## src/rtl/mul_arbiter_if.sv

```systemverilog
// mul_arbiter_if: connection between the arbiter and the shared sequential multiplier.
//
// Signals:
//   m_opstart       one-cycle start pulse to the multiplier
//   m_opclear       one-cycle clear pulse to the multiplier
//   m_multiplicand  operand A (WIDTH bits)
//   m_multiplier    operand B (WIDTH bits)
//   m_opdone        multiplier finished; level, held until m_opclear
//   m_result        product (2*WIDTH bits), valid while m_opdone=1
//
// Modports:
//   master  arbiter side (drives start/clear/operands)
//   slave   multiplier side (drives done/result)
interface mul_arbiter_if #(
   parameter int unsigned WIDTH = 64
);
   logic               m_opstart;
   logic               m_opclear;
   logic [WIDTH-1:0]   m_multiplicand;
   logic [WIDTH-1:0]   m_multiplier;
   logic               m_opdone;
   logic [2*WIDTH-1:0] m_result;

   modport master (
      output m_opstart, m_opclear, m_multiplicand, m_multiplier,
      input  m_opdone, m_result
   );

   modport slave (
      input  m_opstart, m_opclear, m_multiplicand, m_multiplier,
      output m_opdone, m_result
   );
endinterface

```

## src/rtl/mul_arbiter.sv

```systemverilog
// mul_arbiter: shares one sequential WIDTHxWIDTH multiplier between two requesters.
// Requests are granted round-robin; the multiplier is sequenced through
// start / wait-for-done / clear and the 2*WIDTH product is returned to the
// granted requester with a one-cycle done pulse.
//
// Optional feature: define MUL_ARB_TIMEOUT_EN to abort a multiplication that has
// not finished after TIMEOUT cycles in WAIT (done + error pulse, result forced to 0).
//
// Ports:
//   clk            clock, rising edge
//   reset          synchronous reset, active-high
//   req[1:0]       level request per requester, held until its done
//   multiplicand0/multiplier0, multiplicand1/multiplier1   requester operands
//   grant[1:0]     one-hot, requester currently being served
//   done[1:0]      one-cycle pulse to the served requester when result is valid
//   result         product, held until the next done
//   error          one-cycle pulse on timeout abort (0 without MUL_ARB_TIMEOUT_EN)
//   mbus           multiplier connection (mul_arbiter_if.master)
module mul_arbiter #(
   parameter int unsigned WIDTH   = 64,
   parameter int unsigned TIMEOUT = 255
) (
   input  logic               clk,
   input  logic               reset,
   input  logic [1:0]         req,
   input  logic [WIDTH-1:0]   multiplicand0,
   input  logic [WIDTH-1:0]   multiplier0,
   input  logic [WIDTH-1:0]   multiplicand1,
   input  logic [WIDTH-1:0]   multiplier1,
   output logic [1:0]         grant,
   output logic [1:0]         done,
   output logic [2*WIDTH-1:0] result,
   output logic               error,
   mul_arbiter_if.master      mbus
);

   typedef enum logic [2:0] {
      StIdle,
      StLoad,
      StStart,
      StWait,
      StDone,
      StClear
   } state_e;

   state_e             state_q, state_d;
   logic [1:0]         grant_q, grant_d;
   logic               last_q, last_d;    // index of the requester served last
   logic [2*WIDTH-1:0] result_q, result_d;
   logic [WIDTH-1:0]   mcand_q, mcand_d;
   logic [WIDTH-1:0]   mplier_q, mplier_d;

`ifdef MUL_ARB_TIMEOUT_EN
   localparam int unsigned CntW = (TIMEOUT > 1) ? $clog2(TIMEOUT) : 1;
   logic [CntW-1:0] cnt_q, cnt_d;
   logic            tout_q, tout_d;     // current DONE is a timeout abort
`else
   logic unused_timeout;
   assign unused_timeout = |TIMEOUT;
`endif

   always_comb begin
      state_d  = state_q;
      grant_d  = grant_q;
      last_d   = last_q;
      result_d = result_q;
      mcand_d  = mcand_q;
      mplier_d = mplier_q;
`ifdef MUL_ARB_TIMEOUT_EN
      cnt_d    = cnt_q;
      tout_d   = tout_q;
`endif
      case (state_q)
         StIdle: begin
            if (req != 2'b00) begin
               state_d = StLoad;
               // On contention, favour the requester not served last.
               if (req == 2'b11) grant_d = last_q ? 2'b01 : 2'b10;
               else              grant_d = req;
            end
         end
         StLoad: begin
            mcand_d  = grant_q[1] ? multiplicand1 : multiplicand0;
            mplier_d = grant_q[1] ? multiplier1   : multiplier0;
            state_d  = StStart;
         end
         StStart: begin
            // m_opdone is deliberately not looked at here: it may be stale.
            state_d = StWait;
`ifdef MUL_ARB_TIMEOUT_EN
            cnt_d   = '0;
            tout_d  = 1'b0;
`endif
         end
         StWait: begin
            if (mbus.m_opdone) begin
               result_d = mbus.m_result;
               state_d  = StDone;
            end
`ifdef MUL_ARB_TIMEOUT_EN
            else if (cnt_q == CntW'(TIMEOUT - 1)) begin
               result_d = '0;
               tout_d   = 1'b1;
               state_d  = StDone;
            end else begin
               cnt_d = cnt_q + CntW'(1);
            end
`endif
         end
         StDone: begin
            last_d  = grant_q[1];
            state_d = StClear;
         end
         StClear: begin
            grant_d = 2'b00;
            state_d = StIdle;
         end
         default: state_d = StIdle;
      endcase
   end

   always_ff @(posedge clk) begin
      if (reset) begin
         state_q  <= StIdle;
         grant_q  <= 2'b00;
         last_q   <= 1'b1;
         result_q <= '0;
         mcand_q  <= '0;
         mplier_q <= '0;
`ifdef MUL_ARB_TIMEOUT_EN
         cnt_q    <= '0;
         tout_q   <= 1'b0;
`endif
      end else begin
         state_q  <= state_d;
         grant_q  <= grant_d;
         last_q   <= last_d;
         result_q <= result_d;
         mcand_q  <= mcand_d;
         mplier_q <= mplier_d;
`ifdef MUL_ARB_TIMEOUT_EN
         cnt_q    <= cnt_d;
         tout_q   <= tout_d;
`endif
      end
   end

   assign grant               = grant_q;
   assign done                = (state_q == StDone) ? grant_q : 2'b00;
   assign result              = result_q;
   assign mbus.m_opstart      = (state_q == StStart);
   assign mbus.m_opclear      = (state_q == StClear);
   assign mbus.m_multiplicand = mcand_q;
   assign mbus.m_multiplier   = mplier_q;

`ifdef MUL_ARB_TIMEOUT_EN
   assign error = (state_q == StDone) && tout_q;
`else
   assign error = 1'b0;
`endif

endmodule

```

## src/flat_wrapper.sv

```systemverilog
// flat-port wrapper written by rule: the top's interface ports become plain ports
module mul_arbiter_flat 
#(
   parameter int unsigned WIDTH   = 64,
   parameter int unsigned TIMEOUT = 255
)
  (clk, reset, req, multiplicand0, multiplier0, multiplicand1, multiplier1, grant, done, result, error, mbus_m_opstart, mbus_m_opclear, mbus_m_multiplicand, mbus_m_multiplier, mbus_m_opdone, mbus_m_result);
  mul_arbiter_if #(.WIDTH(WIDTH)) mbus_i ();
  input  logic clk;
  input  logic reset;
  input  logic [1:0] req;
  input  logic [WIDTH-1:0] multiplicand0;
  input  logic [WIDTH-1:0] multiplier0;
  input  logic [WIDTH-1:0] multiplicand1;
  input  logic [WIDTH-1:0] multiplier1;
  output logic [1:0] grant;
  output logic [1:0] done;
  output logic [2*WIDTH-1:0] result;
  output logic error;
  output wire logic [$bits(mbus_i.m_opstart)-1:0] mbus_m_opstart;
  output wire logic [$bits(mbus_i.m_opclear)-1:0] mbus_m_opclear;
  output wire logic [$bits(mbus_i.m_multiplicand)-1:0] mbus_m_multiplicand;
  output wire logic [$bits(mbus_i.m_multiplier)-1:0] mbus_m_multiplier;
  input wire logic [$bits(mbus_i.m_opdone)-1:0] mbus_m_opdone;
  input wire logic [$bits(mbus_i.m_result)-1:0] mbus_m_result;
  assign mbus_m_opstart = mbus_i.m_opstart;
  assign mbus_m_opclear = mbus_i.m_opclear;
  assign mbus_m_multiplicand = mbus_i.m_multiplicand;
  assign mbus_m_multiplier = mbus_i.m_multiplier;
  assign mbus_i.m_opdone = mbus_m_opdone;
  assign mbus_i.m_result = mbus_m_result;
  mul_arbiter #(.WIDTH(WIDTH), .TIMEOUT(TIMEOUT)) u_core (.clk(clk), .reset(reset), .req(req), .multiplicand0(multiplicand0), .multiplier0(multiplier0), .multiplicand1(multiplicand1), .multiplier1(multiplier1), .grant(grant), .done(done), .result(result), .error(error), .mbus(mbus_i));
endmodule
```

## config.mk

```make
export PLATFORM = asap7
export DESIGN_NAME = mul_arbiter_flat
export DESIGN_NICKNAME = d
export VERILOG_FILES = /design/src/rtl/mul_arbiter_if.sv /design/src/rtl/mul_arbiter.sv /design/src/flat_wrapper.sv
export SDC_FILE = /design/constraint.sdc
export NUM_CORES = 1
export LEC_CHECK = 0
export ABC_AREA = 1
export BUFFER_PORTS_ARGS = -buffer_cell BUFx2_ASAP7_75t_R
export CORE_MARGIN = 1.2
export CORE_UTILIZATION = 35
export CORNER = BC
export DETAILED_ROUTE_END_ITERATION = 10
export GPL_TIMING_DRIVEN = 0
export SLEW_MARGIN = 15
export SYNTH_ARGS = -nofsm -noshare
export SYNTH_HDL_FRONTEND = slang
export SYNTH_SLANG_ARGS = --single-unit
```

## constraint.sdc

```tcl
# times in ps, capacitances in fF
create_clock -name clk -period 400 [get_ports clk]
set_clock_uncertainty 10 [all_clocks]
set_input_delay 80 -clock clk [delete_from_list [all_inputs] [get_ports clk]]
set_output_delay 80 -clock clk [all_outputs]
set_load 10 [all_outputs]
```

# [Word level (Yosys, flattened, before mapping)]
# Index checks and enable logic that the tools add are counted.
[classes] reduce_logical=6 mux=10 n_shift=0 n_eq_ne=8 mul=0 magnitude_cmp=0 bitwise_logic=0 addsub=0 n_div=0
[ops] op="two-way mux 64 bit" n=2
[ops] op="case mux 3 bit (5 select lines)" n=1
[ops] op="two-way mux 2 bit" n=4
[ops] op="equality test 3 x 2 -> 1 bit (second input constant)" n=2
[ops] op="equality test 3 bit (second input constant)" n=2
[ops] op="two-way mux 3 bit" n=2
[ops] op="AND reduction 2 bit" n=3
[ops] op="case mux 2 bit (2 select lines)" n=1
[ops] op="nonzero test 2 bit" n=2
[ops] op="equality test 3 x 1 -> 1 bit (second input constant)" n=1
[ops] op="zero test 3 bit" n=1
[ops] op="equality test 2 bit (second input constant)" n=1
[ops] op="inequality test 2 x 1 -> 1 bit (second input constant)" n=1
[ops] op="inequality test 2 bit (second input constant)" n=1
[word_totals] out_inout_bits=263 mem_bits_ro=0 mem_count=0 latch_bits=0 regBits=262 elab_cells=30 ram_bits=0

# [Logic depth before layout (Yosys ltp)]
# Gate-level depths: netlist (run 1).
[logic_depth] depth_word=4 mapped_depth=7

# [Worst setup path before layout (run 1)]
# No wires, ideal clock.
[synth_timing] path_type="reg2out" start="register u_core.grant_q[1] (netlist: u_core.grant[1])" end="output done[1]" arrival_time_ps=168.6 slack_ps=141.4 stages_incl_launch_ff=6 t_required_ps=310.0 n_path_buf=2 path_cell_list="DFFHQNx1 INVx1 BUFx2 BUFx2 NAND2x1 INVx1"
[synth_via] elab_chain_len=1
[synth_rtl] element="start: declaration" line="mul_arbiter.sv:47" rtl="logic [1:0] grant_q, grant_d;"
[synth_rtl] element="start signal: assignment" line="mul_arbiter.sv:136" rtl="grant_q <= grant_d;"
[synth_rtl] element="two-way mux 2 bit" line="mul_arbiter.sv:149" rtl="assign done = (state_q == StDone) ? grant_q : 2'b00;"
[synth_rtl] element="end: declaration" line="flat_wrapper.sv:17" rtl="output logic [1:0] done;"
# Every way passes these cells.

# [Final worst setup path (run 1)]
# Ends and elaborated chain as after synthesis.

==> results.py, run 1 <==
metrics = {
    "worst_hold_path": {
        "min_to": "u_core.mbus.m_multiplier[31]",
        "hp-class": "in2reg",
        "hold-path-cell-count": 3,
        "hp-start": "multiplier1[31]",
    },
    "synthesis": {
        "ys_seq_area_frac": 0.3635,
        "ys.warnings.count": 1,
        "synth.avg_cell_area_um2": 0.1312,
        "syn_nets": 1991,
        "syn_inst": 1602,
        "ys_seq_elements": 262,
        "yosys.cell_types.count": 23,
        "syn_area_um2": 210.2,
    },
    "detailed_routing": {
        "wirelength_um": 6456,
        "antenna_left": 0,
        "post-route-drc-count": 0,
        "wire_per_inst_um": 2.628,
        "drt_iter0_drc": 251,
        "routed_via_density": 6.702,
        "vias": 16470,
        "first_pass_iters": 6,
    },
    "power": {
        "power.static_leakage_nw": 163.3,
        "powerDensity_nw_per_um2": 10970,
        "irDropWorstVdd_mv": 4.298,
    },
    "floorplan": {
        "pin_count": 652,
        "die_w_um": 26.91,
        "dieArea_um2": 723.9,
        "die_height_um": 26.91,
        "core_area_um2": 594.4,
        "rows": 90,
        "start_util": 0.3536,
    },
    "cts": {
        "hold_buffers": 0,
        "cts_resized": 0,
        "cts_made_buffers": 16,
        "insertion_delay_ps": 67,
        "cts_sinks": 262,
        "htreeDepth": 1,
        "cts_tree": "done",
        "clk_pin_slew_ps": 18,
        "cts_buffer_depth": 3,
        "cts-root-buf": "BUFx8",
        "postCtsSetupRepairBufs": 0,
    },
    "cells_and_area": {
        "nets": 2657,
        "nFillCells": 3068,
        "antenna_cells": 0,
        "syn2layout_area_growth_pct": 27.96,
        "layout-drive-gt1-share": 0.4300,
        "final_cells": 2457,
    },
    "global_route": {
        "grt_pass1_vias": 16190,
        "grt_pass1_wl_um": 9460,
        "overflow": 0,
        "grt.total_usage": 0.1039,
        "grt_start_max_net_pins": 24,
    },
    "worst_setup_path": {
        "r2r_cells": 7,
        "arrival_ps": 251,
        "reg2reg_slack_ps": 191,
        "timing.rr.end": "u_core.mbus.m_multiplicand[29]",
        "critical_path_class": "reg2out",
        "crit_path_start_kind": "flip-flop",
        "worstReg2RegStart": "u_core.state_q[2]",
        "cp-end-kind": "output port",
        "cp_max_fo": 10,
        "crit_required_ps": 310,
    },
    "sta": {
        "rsz0062_at_grt": "false",
        "slew_violations": 0,
        "period_needed_ps": 341.5,
        "setup_viol": 0,
        "worstMarginPinSlew_ps": 53.93,
        "hold_viol": 0,
        "clock.fmax_mhz": 2929,
        "fin_tns_setup_ps": 0,
        "final.period_utilization": 0.8536,
        "slew_headroom": 0.8315,
    },
    "run_status": {
        "status": "finished clean",
    },
    "flow_run": {
        "max_cap_viol_count": 0,
    },
    "placement": {
        "place.port_buffers": 648,
        "dp_hpwl_um": 5397,
        "dp.cells": 2430,
        "gp_congestion": 0.5895,
    },
}
==> kinds of logic (layout without fill, tap and decap cells) <==
logic type      Yosys count  after routing  share of synthesized area
compound gates          546            546                     0.3118
buf+inv                 411           1086                     0.1199
simple gates            382            382                     0.2046
flops                   262            262                     0.3635
other cells               1              1                  0.0002081
==> placed cells by master (no fill, tap or decap), drive strengths merged <==
| cell | count |
|---|---|
| BUF | 816 |
| INV | 270 |
| NOR2 | 110 |
| AND2 | 129 |
| AOI21 | 158 |
| NOR3 | 1 |
| NAND2 | 10 |
| DFFHQN | 262 |
| AND3 | 3 |
| OA21 | 27 |
| NAND3 | 129 |
| AOI211 | 103 |
| TIELO | 1 |
| OAI21 | 129 |
| AO21 | 129 |
==> cell usage after synthesis, drive strengths merged <==
cell | count | share of area
OA21 | 27 | 0.013
AND2 | 129 | 0.054
DFFHQN | 262 | 0.36
TIELO | 1 | 0.00021
AOI211 | 103 | 0.086
NOR3 | 1 | 0.00076
NOR2 | 110 | 0.046
OAI21 | 129 | 0.072
NAND2 | 10 | 0.0044
AO21 | 129 | 0.054
BUF | 144 | 0.064
INV | 267 | 0.056
NAND3 | 129 | 0.098
AOI21 | 158 | 0.088
AND3 | 3 | 0.0012
==> final cells by class <==
cell class	instances	area [µm²]	area share
Buffer	144	13.49	0.05014
Clock buffer	24	6.022	0.02239
Clock inverter	3	0.2624	0.0009757
Inverter	267	11.72	0.04358
Multi-Input combinational cell	928	108.5	0.4036
Sequential cell	262	76.40	0.2840
Tap cell	180	5.249	0.01951
Tie cell	1	0.04374	0.0001626
Timing Repair Buffer	648	47.24	0.1756
==> registers in the layout (all words and copies together), names as in the netlist <==
| name | count |
|---|---|
| u_core.mbus.m_multiplier | 64 |
| u_core.result | 128 |
| u_core.last_q | 1 |
| u_core.grant | 2 |
| u_core.mbus.m_multiplicand | 64 |
| u_core.state_q | 3 |
==> how the worst max path moves through the flow <==
stage | startpoint | end | slack, ps | depth (start not counted)
after CTS | u_core.grant[1] | done[1] | 51 | 6
final | u_core.grant[1] | done[1] | 59 | 6
after floorplan | u_core.grant[1] | done[1] | 141 | 5
after global placement | u_core.grant[1] | done[1] | 127 | 6
after detailed placement | u_core.grant[1] | done[1] | 129 | 6
after global routing | u_core.grant[1] | done[1] | 47 | 6
==> through the flow <==
stage	utilization	hold slack (ps)	cell area (µm²)	worst slack, ps	power [W]
2_1_floorplan	-	36.30	210.2	141.4	0.001938
3_3_place_gp	0.4419	33.12	262.7	127.0	0.002197
3_5_place_dp	0.4419	33.54	262.7	129.1	0.002199
4_1_cts	0.4525	14.58	269.0	51.02	0.002971
5_1_grt	0.4525	14.78	269.0	47.24	0.003029
6_report	0.4525	16.30	269.0	58.55	0.002951
==> worst max-delay path, stage by stage, from the launching register on <==
cell and delay (ps):
DFFHQNx1 48, INVx1 17, BUFx2 27, BUFx2 35, NAND2x1 20, INVx1 7, BUFx2 25
==> metal layers <==
metal | track usage | vias up | wire [µm]
M7 | 0 | - | 0
M2 | 0.2102 | 8416 | 2248
M1 | - | 6514 | -
M5 | 0.03670 | 8 | 406
M6 | 0.001444 | 2 | 8
M4 | 0.08301 | 324 | 1139
M3 | 0.1849 | 1203 | 2652
==> where the power goes <==
group / switching [W] / leakage, nW / internal, W
Combinational: 0.000656 / 114 / 0.000351
Sequential: 0.0000455 / 42.8 / 0.00111
Clock: 0.000371 / 6.07 / 0.000419
Total: 0.00107 / 163 / 0.00188
Note: power is estimated with default switching activity, not from simulation.
==> run 2, diff against run 1 <==
--- a/config.mk
+++ b/config.mk
@@ -5,8 +5,9 @@
 export SDC_FILE = /design/constraint.sdc
 export NUM_CORES = 1
 export LEC_CHECK = 0
-export ABC_AREA = 1
+export ABC_AREA = 0
 export BUFFER_PORTS_ARGS = -buffer_cell BUFx2_ASAP7_75t_R
+export CORE_ASPECT_RATIO = 1.75
 export CORE_MARGIN = 1.2
 export CORE_UTILIZATION = 35
 export CORNER = BC
==> run 2 against run 1 <==
First-iteration DRC count fell by 8.8%. Critical path depth did not move. Area after synthesis fell by 6.0%. Clock-buffer cell count fell by 3. Setup slack got worse by 3.3 ps. Fmax fell by 0.94%. Worst hold slack improved by 1.4 ps. Clock power fell by 9.1%.
==> results.py, run 2 <==
metrics = {
    "sta": {
        "setup_viol": 0,
        "clock.fmax_mhz": 2901,
        "slew_headroom": 0.8172,
        "worstMarginPinSlew_ps": 58.50,
        "slew_violations": 0,
        "rsz0062_at_grt": "false",
        "period_needed_ps": 344.7,
        "hold_viol": 0,
        "fin_tns_setup_ps": 0,
        "final.period_utilization": 0.8618,
    },
    "worst_hold_path": {
        "hp-class": "in2reg",
        "hold-path-cell-count": 2,
    },
    "synthesis": {
        "synthSimpleGateAreaFrac": 0.1242,
        "synth-xor-area-share": 0,
        "yosysMostFrequentCell": "INVx1",
        "synth.avg_cell_area_um2": 0.1331,
        "netlist_top_cells_area": "DFFHQNx1 39%, OA211x2 15%, AO31x2 15%, INVx1 5.8%, AND2x2 5.8%",
        "yosysTopAreaCell": "DFFHQNx1",
        "dominantRegCellSynth": "DFFHQNx1",
        "synth_comb_area_leader": "compound AO/OA/AOI/OAI gates",
        "synth.top_cell.area_share": 0.3868,
        "syn_inst": 1484,
        "syn_area_um2": 197.5,
        "synth_fa_ha_area_frac": 0,
        "synth-compound-area-share": 0.3627,
        "ys_seq_elements": 262,
        "syn_nets": 1873,
        "yosys.cell_types.count": 24,
        "ys_async_sr_fraction": 0,
        "ys_seq_area_frac": 0.3868,
        "ys.warnings.count": 1,
        "synth_commonest_cells": "264 x INVx1, 262 x DFFHQNx1, 258 x OA211x2",
    },
    "cts": {
        "insertion_delay_ps": 64,
        "cts-root-buf": "BUFx8",
        "cts_made_buffers": 14,
        "cts_buffer_depth": 3,
        "postCtsSetupRepairBufs": 0,
        "hold_buffers": 0,
        "cts_tree": "done",
        "clk_pin_slew_ps": 16,
        "htreeDepth": 1,
        "cts_resized": 0,
        "cts_sinks": 262,
    },
    "worst_setup_path": {
        "arrival_ps": 255,
        "cp.depth": 6,
        "critical_path_class": "reg2out",
        "path_cells": "BUFx3 > BUFx2 > BUFx2 > NOR2x1 > AND2x2 > BUFx2",
        "r2r_cells": 5,
        "critPathSlowestCell": "DFFHQNx1",
        "critPathBufInv": 4,
        "cp_slowest_stage_delay_ps": 37,
        "crit_required_ps": 310,
        "crit_path_start_kind": "flip-flop",
        "cp_top_family": "buffers and inverters",
        "cp-end-kind": "output port",
        "crit_top_cell": "BUFx2",
        "cp_max_fo": 10,
    },
    "detailed_routing": {
        "antenna_left": 0,
        "vias": 16850,
        "routed_via_density": 7.054,
        "first_pass_iters": 4,
        "wire_per_inst_um": 3.003,
        "wirelength_um": 7170,
        "drt_iter0_drc": 229,
        "post-route-drc-count": 0,
    },
    "global_route": {
        "grt.total_usage": 0.1196,
        "grt_start_max_net_pins": 28,
        "grt_pass1_wl_um": 10110,
        "overflow": 0,
        "grt_pass1_vias": 15660,
    },
    "flow_run": {
        "max_cap_viol_count": 0,
    },
    "power": {
        "power.static_leakage_nw": 162.4,
        "powerDensity_nw_per_um2": 11080,
        "irDropWorstVdd_mv": 4.561,
    },
    "floorplan": {
        "dieArea_um2": 688.6,
        "pin_count": 652,
        "die_w_um": 20.36,
        "die_height_um": 33.83,
        "rows": 115,
        "start_util": 0.3559,
        "core_area_um2": 555.0,
    },
    "run_status": {
        "status": "finished clean",
    },
    "cells_and_area": {
        "regArea_um2": 76.40,
        "nets": 2539,
        "final_core_util": 0.4631,
        "nFillCells": 2915,
        "layout-drive-gt1-share": 0.6288,
        "final_common_cell": "BUFx2",
        "syn2layout_area_growth_pct": 30.13,
        "largest_reg_flops": 128,
        "antenna_cells": 0,
        "multi_input_area_um2": 96.18,
        "final_cell_mix": "766 x BUFx2, 264 x INVx1, 262 x DFFHQNx1, 258 x OA211x2",
    },
    "placement": {
        "place.port_buffers": 650,
        "dp_hpwl_um": 6028,
        "gp_congestion": 0.6299,
    },
}
## run 2: cell types whose count changed in the layout (fill, tap and decap cells not counted), moves of 11 or more
cell / before / now
OA211x2: 0 / 258
OA21x2: 27 / 2
OAI21x1: 129 / 1
NOR2x1: 109 / 4
AOI211x1: 103 / 0
BUFx6f: 1 / 13
NAND3x1: 129 / 0
BUFx2: 737 / 766
OR3x1: 0 / 131
BUFx12f: 12 / 1
AO31x2: 0 / 128
AOI21x1: 158 / 0
BUFx3: 42 / 29
## run 2: report_power, final
part	internal, W	switching (W)
sequential	0.00110	0.0000217
clock	0.000361	0.000356
combinational	0.000420	0.000585
total	0.00188	0.000963
## run 2: area by class of cell
class	instances	area share
Multi-Input combinational cell	797	0.3742
Clock inverter	3	0.0009643
Buffer	159	0.05168
Tie cell	1	0.0001702
Sequential cell	262	0.2972
Clock buffer	21	0.02014
Timing Repair Buffer	650	0.1844
Inverter	265	0.04515
Tap cell	230	0.02609
## run 2: through the flow
step	area (µm²)	instances	power, W	hold slack [ps]	worst slack [ps]
after floorplan	197.5	1484	0.001915	39.52	160.5
after global placement	251.6	2364	0.002160	41.10	127.3
after detailed placement	251.6	2364	0.002163	41.03	126.6
after CTS	257.0	2388	0.002860	15.32	55.49
after global routing	257.0	2388	0.002915	13.11	45.70
final	257.0	2388	0.002847	17.67	55.29
## run 2: cells by family (layout without fill, tap and decap cells)
family | after synthesis | after routing
buf+inv | 424 | 1098
other cells | 1 | 1
flops | 262 | 262
simple gates | 278 | 278
compound gates | 519 | 519
## run 2: worst reg2reg max path, stage by stage (launching register included)
cell,delay [ps]
DFFHQNx1,44
INVx1,22
BUFx2,32
BUFx2,35
AO21x1,23
OA211x2,20
## run 2: worst paths after layout
path,to,slack [ps],start
setup / recovery,done[0],55,u_core.state_q[2]
hold / removal,u_core.last_q,18,reset
setup reg to reg,u_core.mbus.m_multiplicand[19],208,u_core.grant[1]
hold reg to reg,u_core.result[117],42,u_core.result[117]
## run 2: metal layers
metal	global-route usage	wire, µm	vias up	share of wire
M7	0	0	-	0
M6	0.002359	16	0	0.0022
M5	0.01851	150	18	0.021
M4	0.09530	1409	149	0.20
M3	0.2276	3106	1404	0.43
M2	0.2466	2487	8863	0.35
M1	-	-	6411	-
==> run 3, diff against run 2 <==
--- a/config.mk
+++ b/config.mk
@@ -5,10 +5,10 @@
 export SDC_FILE = /design/constraint.sdc
 export NUM_CORES = 1
 export LEC_CHECK = 0
-export ABC_AREA = 0
+export ABC_AREA = 1
 export BUFFER_PORTS_ARGS = -buffer_cell BUFx2_ASAP7_75t_R
 export CORE_ASPECT_RATIO = 1.75
-export CORE_MARGIN = 1.2
+export CORE_MARGIN = 3
 export CORE_UTILIZATION = 35
 export CORNER = BC
 export DETAILED_ROUTE_END_ITERATION = 10
==> run 3 against run 2 <==
Via count is 1.9% lower. Sequential cell count stayed put. Largest power group unchanged. Register-to-register slack worse by 20 ps. Combinational power hardly changed. Worst hold slack better by 0.51 ps. Critical endpoint is now done[1]. Fmax is 0.71% higher. Die area is 37% higher. Critical path type unchanged. Highest routed layer unchanged. Global-route usage is 2.3 points lower.
==> results.py, run 3 (synthesis results as in run 1) <==
metrics = {
    "global_route": {
        "grt.total_usage": 0.09706,
        "overflow": 0,
        "grt_pass1_wl_um": 11010,
        "grt_start_max_net_pins": 26,
        "grt_pass1_vias": 15980,
    },
    "sta": {
        "hold_viol": 0,
        "clock.fmax_mhz": 2922,
        "slew_violations": 0,
        "fin_tns_setup_ps": 0,
        "period_needed_ps": 342.3,
        "final.period_utilization": 0.8557,
        "rsz0062_at_grt": "false",
        "slew_headroom": 0.8020,
        "fin_hold_ws_ps": 18.18,
        "worstMarginPinSlew_ps": 63.36,
        "setup_viol": 0,
    },
    "placement": {
        "place.port_buffers": 648,
        "gp_congestion": 0.6128,
        "place_area_um2": 264.4,
        "dp_hpwl_um": 6889,
    },
    "floorplan": {
        "die_height_um": 38.42,
        "pin_count": 652,
        "dieArea_um2": 942.2,
        "rows": 119,
        "start_util": 0.3542,
        "core_area_um2": 593.4,
        "die_w_um": 24.53,
    },
    "detailed_routing": {
        "wire_per_inst_um": 3.138,
        "routed_via_density": 6.573,
        "vias": 16520,
        "antenna_left": 0,
        "post-route-drc-count": 0,
        "drt_iter0_drc": 275,
        "first_pass_iters": 4,
        "wirelength_um": 7887,
    },
    "run_status": {
        "status": "finished clean",
    },
    "cts": {
        "htreeDepth": 1,
        "cts_made_buffers": 15,
        "cts_tree": "done",
        "clk_pin_slew_ps": 18,
        "insertion_delay_ps": 66,
        "cts_sinks": 262,
        "cts_buffer_depth": 3,
        "cts_resized": 0,
        "cts-root-buf": "BUFx8",
        "postCtsSetupRepairBufs": 0,
        "hold_buffers": 0,
    },
    "power": {
        "power.static_leakage_nw": 162.9,
        "powerDensity_nw_per_um2": 10800,
        "finalPower_w": 0.002920,
        "irDropWorstVdd_mv": 3.809,
    },
    "cells_and_area": {
        "antenna_cells": 0,
        "nFillCells": 3195,
        "nets": 2656,
        "syn2layout_area_growth_pct": 28.63,
        "final_area_um2": 270.4,
        "largest_reg_flops": 128,
        "layout-drive-gt1-share": 0.4295,
        "final_common_cell": "BUFx2",
        "final_cell_mix": "736 x BUFx2, 265 x INVx1, 262 x DFFHQNx1, 158 x AOI21x1",
    },
    "worst_setup_path": {
        "arrival_ps": 252,
        "crit_required_ps": 310,
        "cp_max_fo": 10,
        "cp-end-kind": "output port",
        "crit_path_start_kind": "flip-flop",
        "critical_path_class": "reg2out",
    },
    "flow_run": {
        "max_cap_viol_count": 0,
    },
    "worst_hold_path": {
        "hp-class": "in2reg",
    },
}
==> run 3: path summary, 6_finish.rpt <==
path,startpoint,end,slack (ps),cells after the start
worst max-delay path,u_core.grant[1],done[1],58,6
worst min-delay path,multiplier1[13],u_core.mbus.m_multiplier[13],18,3
worst max register to register,u_core.state_q[1],u_core.result[86],188,7
worst min register to register,u_core.result[8],u_core.result[8],34,3
==> run 3: power breakdown <==
| part | internal [W] | leakage (nW) | switching (W) | total (W) |
|---|---|---|---|---|
| sequential | 0.00111 | 42.8 | 0.0000457 | 0.00115 |
| clock | 0.000384 | 5.61 | 0.000372 | 0.000756 |
| combinational | 0.000351 | 114 | 0.000659 | 0.00101 |
==> run 3: area by class of cell <==
class / count / area (µm²) / area share
multi-input cells: 928 / 108.5 / 0.4015
flip-flops and latches: 262 / 76.40 / 0.2826
plain buffers: 144 / 13.49 / 0.04988
tie cells: 1 / 0.04374 / 0.0001618
repair buffers: 648 / 47.24 / 0.1747
clock inverters: 4 / 0.5832 / 0.002157
inverters: 267 / 11.72 / 0.04335
clock buffers: 21 / 5.424 / 0.02006
well taps: 238 / 6.940 / 0.02567
==> run 3: critical path, cell delays in order (launching register included) <==
cell and delay, ps:
DFFHQNx1 49, INVx1 16, BUFx2 28, BUFx2 34, NAND2x1 21, INVx1 8
BUFx2 26
==> run 3: per-stage QoR <==
stage          setup slack (ps)    util  cells
6_report                  57.72  0.4557   2513
2_1_floorplan             141.4       -   1602
4_1_cts                   49.30  0.4557   2513
5_1_grt                   41.40  0.4557   2513
3_5_place_dp              126.2  0.4456   2488
3_3_place_gp              122.9  0.4456   2488
==> run 3: layer usage <==
layer	vias up	wire length, µm	global-route usage
M4	213	1887	0.1158
M6	0	9	0
M5	8	495	0.03747
M1	6511	-	-
M2	8594	2480	0.1702
M3	1191	3014	0.1628
M7	-	0	0
